File: config.mk
export PLATFORM = ihp-sg13g2
export DESIGN_NAME = cale_de_dated
export DESIGN_NICKNAME = d
export VERILOG_FILES = /design/src/rtl/cale_de_date_pkg.sv /design/src/rtl/pas_impartire.sv /design/src/rtl/cale_de_dated.sv
export SDC_FILE = /design/constraint.sdc
export NUM_CORES = 1
export LEC_CHECK = 0
export BUFFER_PORTS_ARGS = -buffer_cell sg13g2_buf_2
export CORE_MARGIN = 24
export CORE_UTILIZATION = 53
export CTS_BUF_LIST = sg13g2_buf_2
export DETAILED_ROUTE_END_ITERATION = 12
export PLACE_DENSITY_LB_ADDON = 0.25
export SYNTH_ARGS = -nofsm -noshare
export SYNTH_HDL_FRONTEND = slang
export SYNTH_SLANG_ARGS = --single-unit
File: constraint.sdc
create_clock -name clk -period 1.59 [get_ports clk]
set_clock_uncertainty 0.05 [all_clocks]
set_input_delay 0.159 -clock clk [delete_from_list [all_inputs] [get_ports clk]]
set_output_delay 0.159 -clock clk [all_outputs]
set_load 0.01 [all_outputs]
File: src/rtl/cale_de_date_pkg.sv
// Shared definitions for the cale_de_date multiplier/divider pair:
// state encoding and default operand width.
package cale_de_date_pkg;

   localparam int unsigned X_DEF = 8;

   typedef enum logic [1:0] {
      IDLE = 2'd0,
      RUN  = 2'd1,
      DONE = 2'd2
   } state_e;

endpackage

File: src/rtl/pas_impartire.sv
// One combinational restoring-division step: shift in a dividend bit, then
// subtract the divisor when it fits.
module pas_impartire #(
   parameter int unsigned W = 8
) (
   input  logic [W-1:0] i_rem,
   input  logic         i_bit,
   input  logic [W-1:0] i_div,
   output logic [W-1:0] o_rem,
   output logic         o_q
);

   logic [W:0] w_r;
   logic       w_ge;

   assign w_r  = {i_rem, i_bit};
   assign w_ge = (w_r >= {1'b0, i_div});
   assign o_q  = w_ge;
   // The restored remainder is always below the divisor, so W bits suffice.
   assign o_rem = w_ge ? W'(w_r - {1'b0, i_div}) : w_r[W-1:0];

endmodule

File: src/rtl/cale_de_dated.sv
// Sequential restoring divider: 2x-bit dividend / x-bit divisor, one quotient
// bit per cycle, with the load/busy/ready handshake of the multiplier.
module cale_de_dated
   import cale_de_date_pkg::*;
#(
   parameter int unsigned x = X_DEF
) (
   input  logic           clk,
   input  logic           reset,
   input  logic           load,
   input  logic [2*x-1:0] OpA,
   input  logic [x-1:0]   OpB,
   output logic [x-1:0]   cat,
   output logic [x-1:0]   rest,
   output logic           err,
   output logic           busy,
   output logic           ready
);

   localparam int unsigned CW = $clog2(x + 1);

   state_e        r_state;
   state_e        w_state_next;
   // Partial remainder; its (x+1)th bit is always zero between steps.
   logic [x-1:0]  r_rem;
   logic [x-1:0]  r_q;
   logic [x-1:0]  r_div;
   logic [CW-1:0] r_cnt;
   logic [x-1:0]  r_cat;
   logic [x-1:0]  r_rest;
   logic          r_err;

   logic          w_accept;
   logic          w_ovf;
   logic          w_last;
   logic [x-1:0]  w_rem_next;
   logic          w_q_bit;

   assign w_accept = (r_state == IDLE) && load;
   // High half >= divisor covers both divide-by-zero and quotient overflow.
   assign w_ovf    = (OpA[2*x-1:x] >= OpB);
   assign w_last   = (r_state == RUN) && (r_cnt == CW'(1));

   pas_impartire #(
      .W(x)
   ) u_pas (
      .i_rem(r_rem),
      .i_bit(r_q[x-1]),
      .i_div(r_div),
      .o_rem(w_rem_next),
      .o_q  (w_q_bit)
   );

   always_comb begin
      w_state_next = r_state;
      busy         = 1'b0;
      ready        = 1'b0;
      case (r_state)
         IDLE: begin
            if (load) begin
               w_state_next = w_ovf ? DONE : RUN;
            end
         end
         RUN: begin
            busy = 1'b1;
            if (r_cnt == CW'(1)) begin
               w_state_next = DONE;
            end
         end
         DONE: begin
            busy         = 1'b1;
            ready        = 1'b1;
            w_state_next = IDLE;
         end
         default: w_state_next = IDLE;
      endcase
   end

   always_ff @(posedge clk) begin
      if (reset) begin
         r_state <= IDLE;
      end else begin
         r_state <= w_state_next;
      end
   end

   always_ff @(posedge clk) begin
      if (reset) begin
         r_rem  <= '0;
         r_q    <= '0;
         r_div  <= '0;
         r_cnt  <= '0;
         r_cat  <= '0;
         r_rest <= '0;
         r_err  <= 1'b0;
      end else begin
         if (w_accept && !w_ovf) begin
            r_rem <= OpA[2*x-1:x];
            r_q   <= OpA[x-1:0];
            r_div <= OpB;
            r_cnt <= CW'(x);
         end else if (r_state == RUN) begin
            r_rem <= w_rem_next;
            r_q   <= {r_q[x-2:0], w_q_bit};
            r_cnt <= r_cnt - CW'(1);
         end

         if (w_accept && w_ovf) begin
            r_cat  <= '1;
            r_rest <= '0;
            r_err  <= 1'b1;
         end else if (w_last) begin
            r_cat  <= {r_q[x-2:0], w_q_bit};
            r_rest <= w_rem_next;
            r_err  <= 1'b0;
         end
      end
   end

   assign cat  = r_cat;
   assign rest = r_rest;
   assign err  = r_err;

endmodule

# Yosys cells after proc, flatten, opt, wreduce, memory -nomap -nowiden
# Index checks and enable logic that the tools add are counted.
# word_totals
regBits	47
out_inout_bits	19
# classes
n_reduce_logical	12
n_eq_ne	5
add_sub_neg	2
muxes	17
magnitude_cmp	2
# op_table
op	n
two-way mux 8 bit	7
>= comparator 9 x 8 -> 1 bit	1
>= comparator 8 bit	1
two-way mux 4 bit	2
subtractor 8 bit	1
two-way mux 2 bit	3
OR reduction 2 bit	3
== test 4 x 1 -> 1 bit, second input constant	1
logical AND 1 bit	4
two-way mux 1 bit	4
!= test 2 bit, second input constant	2
one-hot mux 2 bit (2 select lines)	1
nonzero test 2 bit	2
subtractor 4 x 1 -> 4 bit, second input constant	1
== test 2 x 1 -> 1 bit, second input constant	1
== test 2 bit, second input constant	1
zero test 2 bit	1
AND reduction 2 bit	1
zero test 1 bit	1

# Logic depth before layout (Yosys ltp)
# Gate-level depths: netlist of the first run.
# logic_depth
word_depth	4
mapped_depth	10
depth_no_buf	8

# Cells and area by module
# From an unflattened synthesis of the first run, not the netlist that was laid out.
# hier_totals
hier_cells	351
hier_area_um2	5314.3
# by_module_without_submodules
module	cells_each	n_inst	area_per_inst_um2
cale_de_dated	274	1	4525.1
pas_impartire	77	1	789.2

# Least setup slack after synthesis of the first run
# Ideal clock, no wire load.
# synth_path
kind	register -> register
from	register r_div[1]
to	register r_rem[7]
path_slack_ns	0.100
t_arrival_ns	1.313
setup_time_ns	0.127
t_required_ns	1.413
stages_incl_launch_ff	9
synth_period_minus_slack_ns	1.490
path_cell_list	dfrbpq_1 -> nand2b_1 -> a221oi_1 -> o21ai_1 -> and2_2 -> o21ai_1 -> xnor2_1 -> mux2_1 -> o21ai_1
# synth_via
elab_chain_len	4
elab_cells_between_ends	5
cone_classes	add/sub (1); order compare (1); mux (3)
# synth_rtl
item	line_no	text
from (decl)	cale_de_dated.sv:27	logic [x-1:0] r_div;
from (signal assigned)	cale_de_dated.sv:100	r_div <= OpB;
subtractor 8 bit or >= comparator 9 x 8 -> 1 bit (tied branches)	pas_impartire.sv:20, pas_impartire.sv:17	
two-way mux 8 bit *	pas_impartire.sv:20	assign o_rem = w_ge ? W'(w_r - {1'b0, i_div}) : w_r[W-1:0];
two-way mux 8 bit *	cale_de_dated.sv:102	end else if (r_state == RUN) begin
two-way mux 8 bit *	cale_de_dated.sv:97	if (w_accept && !w_ovf) begin
to (signal assigned)	cale_de_dated.sv:98	r_rem <= OpA[2*x-1:x];
to (signal assigned)	cale_de_dated.sv:103	r_rem <= w_rem_next;
to (decl)	cale_de_dated.sv:25	logic [x-1:0] r_rem;
# Every way passes the cells marked *; elsewhere a longest branch is shown, timed or not. The select of a mux whose other input is x is not followed.
# A chain may end at the register's enable or synchronous reset.

# Worst setup path in the final report of the first run
# layout_path
from	register r_div[4]
to	register r_rem[3]
# layout_via
elab_chain_len	4
# layout_rtl
item	line_no	text
>= comparator 9 x 8 -> 1 bit	pas_impartire.sv:17	assign w_ge = (w_r >= {1'b0, i_div});
two-way mux 8 bit	pas_impartire.sv:20	
two-way mux 8 bit	cale_de_dated.sv:102	
two-way mux 8 bit	cale_de_dated.sv:97	
# No other way between the ends. The select of a mux whose other input is x is not followed.

==> out/qor.yml, run 1 <==
route:
  drc: 0
  dr.pass1.iters: 5
  antenna_left: 0
  drt-vias-per-instance: 5.77
  drt_first_iter_violations: 196
  vias: 2702
  wirelength_mm: 10.6
  wl_per_cell_um: 22.7
synth:
  syn-cell-area_um2: 4940
  netlist_top_cells_count: "47 x dfrbpq_1, 38 x a21oi_1, 30 x nand2_1"
  synth_top_area_frac: 0.467
  synth_seq_cells: 47
  yosys.area.top_type: "dfrbpq_1"
  syn_inst: 323
  ys.warnings.count: 1
  avgSynthCellArea_um2: 15.3
  yosysUniqueCellTypes: 32
  synthTopCellsByArea: "dfrbpq_1 47%, a21oi_1 7.0%, o21ai_1 5.0%, nand2b_1 4.8%, a221oi_1 4.4%"
  yosysSeqAreaShare: 0.467
  synth_most_common_cell: "dfrbpq_1"
  ys.flop_type: "dfrbpq_1"
critical_path:
  worst_ep_arrival_time_ps: 1650
  crit_type: "flop to flop"
  startpoint_type: "flop"
  max_stage_delay_ps: 220
  worstPathRequired_ps: 1660
  crit_top_cell: "a221oi_1"
  end_kind: "flop"
  crit_chain: "buf_1 -> nor2b_2 -> and3_1 -> nand3b_1 -> o21ai_1 -> buf_2 -> a221oi_1 -> xor2_1 -> a221oi_1 -> nor2_1"
  crit_path_top_delay_cell: "dfrbpq_2"
  worst-path-max-fanout: 7
cts:
  clk_pin_slew_ps: 80
  cts_buffers: 9
  clock_latency_ps: 260
  cts_tree: "done"
  cts_sinks: 47
  cts.path.max_buffers: 2
  cts_root_buf: "buf_2"
  htreeDepth: 3
timing:
  hold_violations: 0
  max-slew-margin-rel: 0.900
  tightest_slew_ps: 252
  fin_crit_sh: 0.991
  rsz0062_at_grt: "yes"
  setup-violations-final: 0
  drv_fanout: 0
  period_needed_ps: 1580
  final_max_slew_viol_count: 0
  fmax_ghz: 0.635
  worst_hold_slack_ps: 30.4
final_layout:
  finalNetCount: 496
  diodes: 0
  drive_above_1_share: 0.197
  synthToLayoutAreaGrowth_pct: 26.0
  postLayoutCoreUtil: 0.710
  fillCellCount: 423
  stdcell_count: 468
place:
  dp_hpwl_mm: 8.41
  dp_cells: 441
  io_buffers: 45
  gp_congestion: 0.489
global_routing:
  grt_pass1_wl_mm: 16.3
  grt_max_degree: 9
  grt_use_total: 0.0675
  antenna_found_initial: 0
  overflow: 0
  first_global_vias: 2596
floorplan:
  start_util: 0.564
  die_y_um: 144
  die_w_um: 144
  io-pin-count: 46
  num_tap_cells: 0
  dieArea_um2: 20900
  core_area_um2: 8750
  num_rows: 24
power:
  ir_worst_vdd_mv: 5.91
  p_leak_nw: 191
  p_per_area_nw_per_um2: 446
  total_power_mw: 2.77
outcome:
  outcome: "completed"
min_path:
  min_path_type: "input pin to flop"
run:
  maxCapViolCount: 0
per-layer routing:
metal,share of wire,routed length [um],GRT usage
Metal2,0.55,5870,0.185
Metal3,0.39,4120,0.0956
Metal4,0.059,631,0
Metal5,0,0,0
what timing repair did:
| item | CTS | global route |
|---|---|---|
| hold endpoints to repair | 0 | 1 |
| pin swaps | 1 | 23 |
| hold buffers | 0 | 1 |
| endpoints found under the setup margin | 1 | 18 |
| resized for setup | 1 | 19 |
| setup buffers | 1 | 15 |
path summary, 6_finish.rpt:
kind / from / endpoint / slack (ps) / depth (start not counted)
max: r_div[4] / r_rem[3] / 10 / 10
min: OpB[7] / r_div[7] / 30 / 3
max reg2reg: r_div[4] / r_rem[3] / 10 / 10
min reg2reg: rest[6] / rest[6] / 270 / 2
flip-flops by register name, summed over array words and instances (netlist names):
register  count
r_cnt         4
cat           8
r_div         8
rest          8
err           1
r_q           8
r_state       2
r_rem         8
metrics by stage:
step	setup TNS [ps]	instance area [um^2]	setup WS, ps
2_1_floorplan	0	5270	99.8
3_3_place_gp	0	5930	42.5
3_5_place_dp	-1.08	5930	-1.08
4_1_cts	0	6030	7.14
5_1_grt	-753	6220	-92.8
6_report	0	6220	14.1
layout by cell type, fill, tap and decap left out:
cell type / count
nand2b_1: 25
nor2b_2: 4
a21oi_2: 4
a21o_1: 4
nor4_1: 1
xnor2_1: 9
buf_2: 64
and3_1: 6
nand3_1: 4
or3_2: 1
nand2b_2: 1
nor3_1: 16
nand2_1: 30
nand4_1: 2
a22oi_1: 12
tiehi: 47
nor2_1: 17
buf_1: 45
dfrbpq_1: 39
and2_2: 1
nor2_2: 1
xor2_1: 4
o21ai_1: 27
dlygate4sd3_1: 1
nand3b_1: 1
mux2_2: 1
or3_1: 1
or4_1: 1
or2_1: 5
and3_2: 1
buf_8: 5
dfrbpq_2: 8
nor2b_1: 10
and2_1: 3
nor4_2: 1
a21oi_1: 36
inv_1: 15
a221oi_1: 15
critical path, delay by kind of cell, from the launching register on:
kind	cells	cell delay (ps)
AND/OR/NAND/NOR	4	450
buffers and inverters	2	190
AO/OA/AOI/OAI	3	340
XOR/XNOR	1	180
flip-flops	1	220
report_power, final:
part	switching, mW	internal (mW)
logic	0.350	0.301
clock network	0.246	0.114
registers	0.0469	1.71
total	0.643	2.13
area by class of cell:
| cell class | count | area (um^2) | share of cell area |
|---|---|---|---|
| Timing Repair Buffer | 106 | 960 | 0.154 |
| Multi-Input combinational cell | 244 | 2430 | 0.392 |
| Clock buffer | 9 | 81.6 | 0.0131 |
| Tie cell | 47 | 341 | 0.0549 |
| Clock inverter | 1 | 5.44 | 0.000876 |
| Inverter | 14 | 76.2 | 0.0123 |
| Sequential cell | 47 | 2320 | 0.373 |
kinds of logic (layout without fill, tap and decap cells):
group	Yosys count	after routing	synth area share
AOI/OAI and AO/OA	98	98	0.206
muxes	1	1	0.00368
DFF	47	47	0.467
xor gates and xnor gates	13	13	0.0382
and+or+nand+nor	132	132	0.236
other	1	47	0.00147
buffers and inverters	31	130	0.0474
No activity file was read; power rests on OpenSTA's default activity.
==> run 2: changes to the inputs <==
Settings changed: CTS_BUF_LIST sg13g2_buf_2 to sg13g2_buf_4 sg13g2_buf_8.
==> run 2 against run 1 <==
Net effect:
- the flow now finishes with violations (negative setup slack)
- design area up 0.64%
- sequential cell count unchanged
- sequential share of layout area down 0.30 points
- non-clock buffer count up 1
- register-to-register slack worse by 70 ps
- critical path type unchanged
- largest cell class unchanged
- highest routed layer unchanged
==> out/qor.yml, run 2 (same netlist as run 1, synthesis figures left out) <==
floorplan:
  io-pin-count: 46  # unchanged
  dieArea_um2: 20900  # unchanged
  core_area_um2: 8750  # unchanged
  num_tap_cells: 0  # unchanged
  die_y_um: 144  # unchanged
  start_util: 0.564  # unchanged
  num_rows: 24  # unchanged
  die_w_um: 144  # unchanged
route:
  drt-vias-per-instance: 5.83  # +0.93%
  wirelength_mm: 10.8  # +2.1%
  wl_per_cell_um: 23.1  # +1.9%
  drt_first_iter_violations: 229  # +17%
  vias: 2733  # +1.1%
  antenna_left: 0  # unchanged
  drc: 0  # unchanged
  dr.pass1.iters: 4  # -1
timing:
  period_needed_ps: 1650  # +71.9 ps
  fin_crit_sh: 1.04  # +0.0452
  fmax_ghz: 0.607  # -4.4%
  drv_fanout: 0  # unchanged
  setup_ws_ps: -57.8  # -71.9 ps
  hold_violations: 0  # unchanged
  rsz0062_at_grt: "yes"
  tightest_slew_ps: 254  # +2.55 ps
  final_max_slew_viol_count: 0  # unchanged
  max-slew-margin-rel: 0.899  # -0.00102
  setup-violations-final: 5  # +5
final_layout:
  fillCellCount: 441  # +4.3%
  finalNetCount: 497  # +0.20%
  multi_input_area_um2: 2430  # -0.15%
  final_cell_mix: "55 x buf_2, 47 x tiehi, 47 x buf_1"
  register_area_um2: 2310  # -0.16%
  final_common_cell: "buf_2"
  drive_above_1_share: 0.190  # -0.00682
  diodes: 0  # unchanged
  synthToLayoutAreaGrowth_pct: 26.8
place:
  gp_congestion: 0.489  # unchanged
  io_buffers: 45  # unchanged
  dp_hpwl_mm: 8.41  # unchanged
  dp_slack_ps: -1.08  # unchanged
critical_path:
  crit_type: "flop to flop"
  crit_path_start: "r_div[4]"
  worstPathRequired_ps: 1650  # about the same
  reg2reg_from: "r_div[4]"
  crit_chain: "buf_1 -> nor2b_2 -> and3_1 -> nand3b_1 -> o21ai_1 -> buf_2 -> buf_1 -> a221oi_1 -> xor2_1 -> a221oi_1 -> nor2_1"
  max_stage_delay_ps: 210  # about the same
  worst-path-max-fanout: 7  # unchanged
  startpoint_type: "flop"
  end_kind: "flop"
  worst_ep_arrival_time_ps: 1710  # +60 ps
  crit_path_top_delay_cell: "dfrbpq_2"
power:
  p_comb_frac: 0.227  # -0.008
  p_clk_frac: 0.161  # +0.031
  p_leak_nw: 186  # -2.8%
  internal-power_mw: 2.23  # +4.9%
  ir_worst_vdd_mv: 5.81  # -1.6%
  switchingPower_uw: 660  # +2.6%
  total_power_mw: 2.89  # +4.4%
  switching_share: 0.228  # -0.00383
  power_frac_seq: 0.612  # -0.023
  p_per_area_nw_per_um2: 462  # +3.7%
cts:
  cts_tree: "done"
  cts_buffers: 9  # unchanged
  cts.path.max_buffers: 2  # unchanged
  htreeDepth: 3  # unchanged
  cts_root_buf: "buf_4"
  clk_pin_slew_ps: 50  # -30 ps
  clock_latency_ps: 230  # -30 ps
  hold_buffers: 0  # unchanged
  cts_sinks: 47  # unchanged
global_routing:
  grt_pass1_wl_mm: 16.4  # +0.48%
  first_global_vias: 2594  # -0.077%
  overflow: 0  # unchanged
  grt_max_degree: 9  # unchanged
  antenna_found_initial: 0  # unchanged
  grt_use_total: 0.0679  # +0.000329
min_path:
  hold_start: "reset"
  min_path_type: "input pin to flop"
outcome:
  violations: "negative setup slack"
  outcome: "finished with violations"
run:
  maxCapViolCount: 0  # unchanged
-- run 2: cell types whose count changed in the layout (fill, tap and decap cells not counted) --
cell,previous run,this run
dfrbpq_1,39,41
buf_2,64,55
buf_4,0,9
buf_1,45,47
dfrbpq_2,8,6
nor2b_1,10,11
nor2b_2,4,3
dlygate4sd3_1,1,0
-- run 2: metal layers --
metal | wire length (um) | global-route usage
Metal2 | 6060 | 0.187
Metal4 | 587 | 0
Metal3 | 4200 | 0.0954
Metal5 | 0 | 0
-- run 2: final timing paths --
kind / depth (start not counted) / slack [ps] / end
hold reg to reg: 2 / 260 / rest[6]
setup / recovery: 11 / -60 / r_rem[0]
setup reg to reg: 11 / -60 / r_rem[0]
hold / removal: 2 / 50 / r_rem[6]
-- run 2: per-stage QoR --
step                       util  area (um^2)  cells  hold WS (ps)  TNS, ps
after floorplan               -         5270    369           215        0
after global placement    0.678         5930    441           234        0
after detailed placement  0.678         5930    441           255    -1.08
after CTS                 0.695         6080    452          40.8        0
after global routing      0.715         6260    469          46.8    -1190
final                     0.715         6260    469          53.3     -110
-- run 2: layout make-up --
type                    instances  area share
multi-input cells             244       0.389
flip-flops and latches         47       0.370
repair buffers                107       0.153
tie cells                      47      0.0545
clock buffers                   9      0.0209
inverters                      14      0.0122
clock inverters                 1    0.000870
-- run 2: critical path, delay by kind of cell, from the launching register on --
kind | cells | cell delay, ps
AOI/OAI and AO/OA | 3 | 380
xor gates and xnor gates | 1 | 210
buffers and inverters | 3 | 270
DFF | 1 | 210
and+or+nand+nor | 4 | 430
-- run 2: what timing repair did --
item                       4_1_cts  5_1_grt
setup buffers                    1       17
gates resized for setup          1       16
setup endpoints to repair        1       18
pin swaps                        1       27
-- run 2: power groups by stage --
stage | clock network, mW | logic [mW] | registers [mW]
floorplan | 0 | 0.388 | 1.78
global route | 0.520 | 0.728 | 1.78
finish | 0.465 | 0.657 | 1.77
detailed placement | 0 | 0.602 | 1.79
CTS | 0.476 | 0.611 | 1.77
global placement | 0 | 0.589 | 1.79
==> run 3: changes to the inputs <==
==> constraint.sdc (replaced) <==
create_clock -name clk -period 1.59 [get_ports clk]
set_clock_uncertainty 0.05 [all_clocks]
set_input_delay 0.318 -clock clk [delete_from_list [all_inputs] [get_ports clk]]
set_output_delay 0.318 -clock clk [all_outputs]
set_load 0.01 [all_outputs]
==> run 3 against run 2 <==
Net effect:
- largest power group unchanged
- the run still ends with negative setup slack unresolved
- total power fell by 0.35%
- sequential cell count did not move
- final cell count fell by 1.7%
- register-to-register slack improved by 20 ps
- critical endpoint is now r_rem[4]
==> out/qor.yml, run 3 (same netlist as run 1, synthesis figures left out) <==
floorplan:
  start_util: 0.564  # unchanged
  num_tap_cells: 0  # unchanged
  num_rows: 24  # unchanged
  dieArea_um2: 20900  # unchanged
  core_area_um2: 8750  # unchanged
  die_w_um: 144  # unchanged
  io-pin-count: 46  # unchanged
  die_y_um: 144  # unchanged
critical_path:
  startpoint_type: "flop"
  crit_path_top_delay_cell: "dfrbpq_2"
  worst_r2r_endpoint: "r_rem[4]"
  crit_chain: "nor2b_1 -> a221oi_1 -> buf_2 -> o21ai_1 -> buf_2 -> buf_1 -> nand3_1 -> a221oi_1 -> xnor2_1 -> a221oi_1 -> nor2_1"
  reg2reg_from: "r_div[1]"
  crit_type: "flop to flop"
  worst-path-max-fanout: 8  # +1
  max_stage_delay_ps: 200  # about the same
  crit_top_cell: "a221oi_1"
  end_kind: "flop"
  worstPathRequired_ps: 1660  # about the same
  reg2reg_depth: 11  # unchanged
  worst_ep_arrival_time_ps: 1700  # about the same
  rrSetupSlack_ps: -40  # +20 ps
route:
  antenna_left: 0  # unchanged
  vias: 2729  # -0.15%
  wl_per_cell_um: 23.6  # +2.0%
  wl_metal3_mm: 4.24  # +0.93%
  drt_first_iter_violations: 209  # -8.7%
  drc: 0  # unchanged
  wirelength_mm: 10.9  # +0.30%
  dr.pass1.iters: 4  # unchanged
  top_layer_used: "Metal4"
  wl_metal4_um: 515  # -12%
  drt-vias-per-instance: 5.92  # +1.6%
  drt-metal2-wl_mm: 6.13  # +1.1%
outcome:
  violations: "negative setup slack"
  outcome: "finished with violations"
final_layout:
  multi_input_area_um2: 2440  # +0.22%
  final_common_cell: "buf_2"
  drive_above_1_share: 0.184  # -0.00538
  stdcell_count: 461  # -1.7%
  final_cell_mix: "55 x buf_2, 47 x tiehi, 42 x dfrbpq_1, 42 x buf_1, 35 x a21oi_1"
  synthToLayoutAreaGrowth_pct: 24.7
  fin_area_um2: 6150  # -1.7%
  finalNetCount: 489  # -1.6%
  fillCellCount: 477  # +8.2%
  register_area_um2: 2310  # about the same
  diodes: 0  # unchanged
min_path:
  hold_path_depth: 2  # unchanged
  min_path_type: "input pin to flop"
  holdPathEnd: "cat[1]"
  hold_start: "reset"
timing:
  hold_violations: 0  # unchanged
  drv_fanout: 0  # unchanged
  rsz0062_at_grt: "yes"
  fin_crit_sh: 1.02  # -0.0120
  setup-violations-final: 2  # -3
  max-slew-margin-rel: 0.903  # +0.00424
  fmax_ghz: 0.614  # +1.2%
  period_needed_ps: 1630  # -19.1 ps
  worst_hold_slack_ps: 210  # +157 ps
  tightest_slew_ps: 244  # -10.6 ps
  setup_ws_ps: -38.8  # +19.1 ps
  final_max_slew_viol_count: 0  # unchanged
global_routing:
  first_global_vias: 2683  # +3.4%
  grt_pass1_wl_mm: 17.2  # +5.0%
  antenna_found_initial: 0  # unchanged
  grt_max_degree: 9  # unchanged
  overflow: 0  # unchanged
  grt_use_total: 0.0714  # +0.00352
cts:
  cts.path.max_buffers: 2  # unchanged
  cts_sinks: 47  # unchanged
  clk_pin_slew_ps: 40  # about the same
  cts_root_buf: "buf_4"
  hold_buffers: 0  # unchanged
  clock_latency_ps: 240  # about the same
  cts_tree: "done"
  cts_buffers: 9  # unchanged
  htreeDepth: 3  # unchanged
place:
  dp_cells: 443  # +0.45%
  placed_area_um2: 5900  # -0.55%
  dp_hpwl_mm: 8.63  # +2.6%
  gp_congestion: 0.484  # -1.1%
  io_buffers: 45  # unchanged
power:
  p_leak_nw: 183  # -1.4%
  p_per_area_nw_per_um2: 469  # +1.3%
  ir_worst_vdd_mv: 5.55  # -4.5%
run:
  maxCapViolCount: 0  # unchanged
## run 3: critical path, delay by kind of cell, from the launching register on
family | cells | cell delay (ps)
AND/OR/NAND/NOR | 3 | 270
flip-flops | 1 | 200
buffers and inverters | 3 | 350
XOR/XNOR | 1 | 160
AO/OA/AOI/OAI | 4 | 480
## run 3: worst max-delay path by stage
stage | end | start
floorplan | r_q[0] | OpA[13]
global placement | r_q[2] | OpA[9]
detailed placement | r_q[4] | OpA[9]
CTS | r_rem[2] | r_div[1]
global route | r_rem[4] | r_div[1]
finish | r_rem[4] | r_div[1]
## run 3: area by class of cell
| type | instances | area share |
|---|---|---|
| Tie cell | 47 | 0.0554 |
| Timing Repair Buffer | 99 | 0.138 |
| Inverter | 14 | 0.0124 |
| Clock inverter | 1 | 0.000885 |
| Sequential cell | 47 | 0.376 |
| Multi-Input combinational cell | 244 | 0.396 |
| Clock buffer | 9 | 0.0212 |
## run 3: what timing repair did
| item | CTS | global route |
|---|---|---|
| setup buffers | 2 | 6 |
| setup endpoints to repair | 7 | 18 |
| resized for setup | 2 | 12 |
| pin swaps | 6 | 20 |
## run 3: power by group
part / switching [mW] / internal, mW
clock network: 0.259 / 0.210
logic: 0.355 / 0.286
registers: 0.0494 / 1.72
total: 0.663 / 2.22
## run 3: per-stage QoR
stage | power [mW] | setup slack [ps] | TNS [ps] | util
floorplan | 2.17 | 93.3 | 0 | -
detailed placement | 2.39 | -40.8 | -156 | 0.674
finish | 2.88 | -38.8 | -57.9 | 0.703
global placement | 2.37 | 14.9 | 0 | 0.674
CTS | 2.86 | 7.97 | 0 | 0.692
global route | 3.02 | -133 | -1300 | 0.703
## run 3: routing by layer
layer / vias to the layer above / track usage
Metal5: - / 0
Metal4: 0 / 0
Metal1: 1404 / -
Metal3: 91 / 0.0994
Metal2: 1234 / 0.198
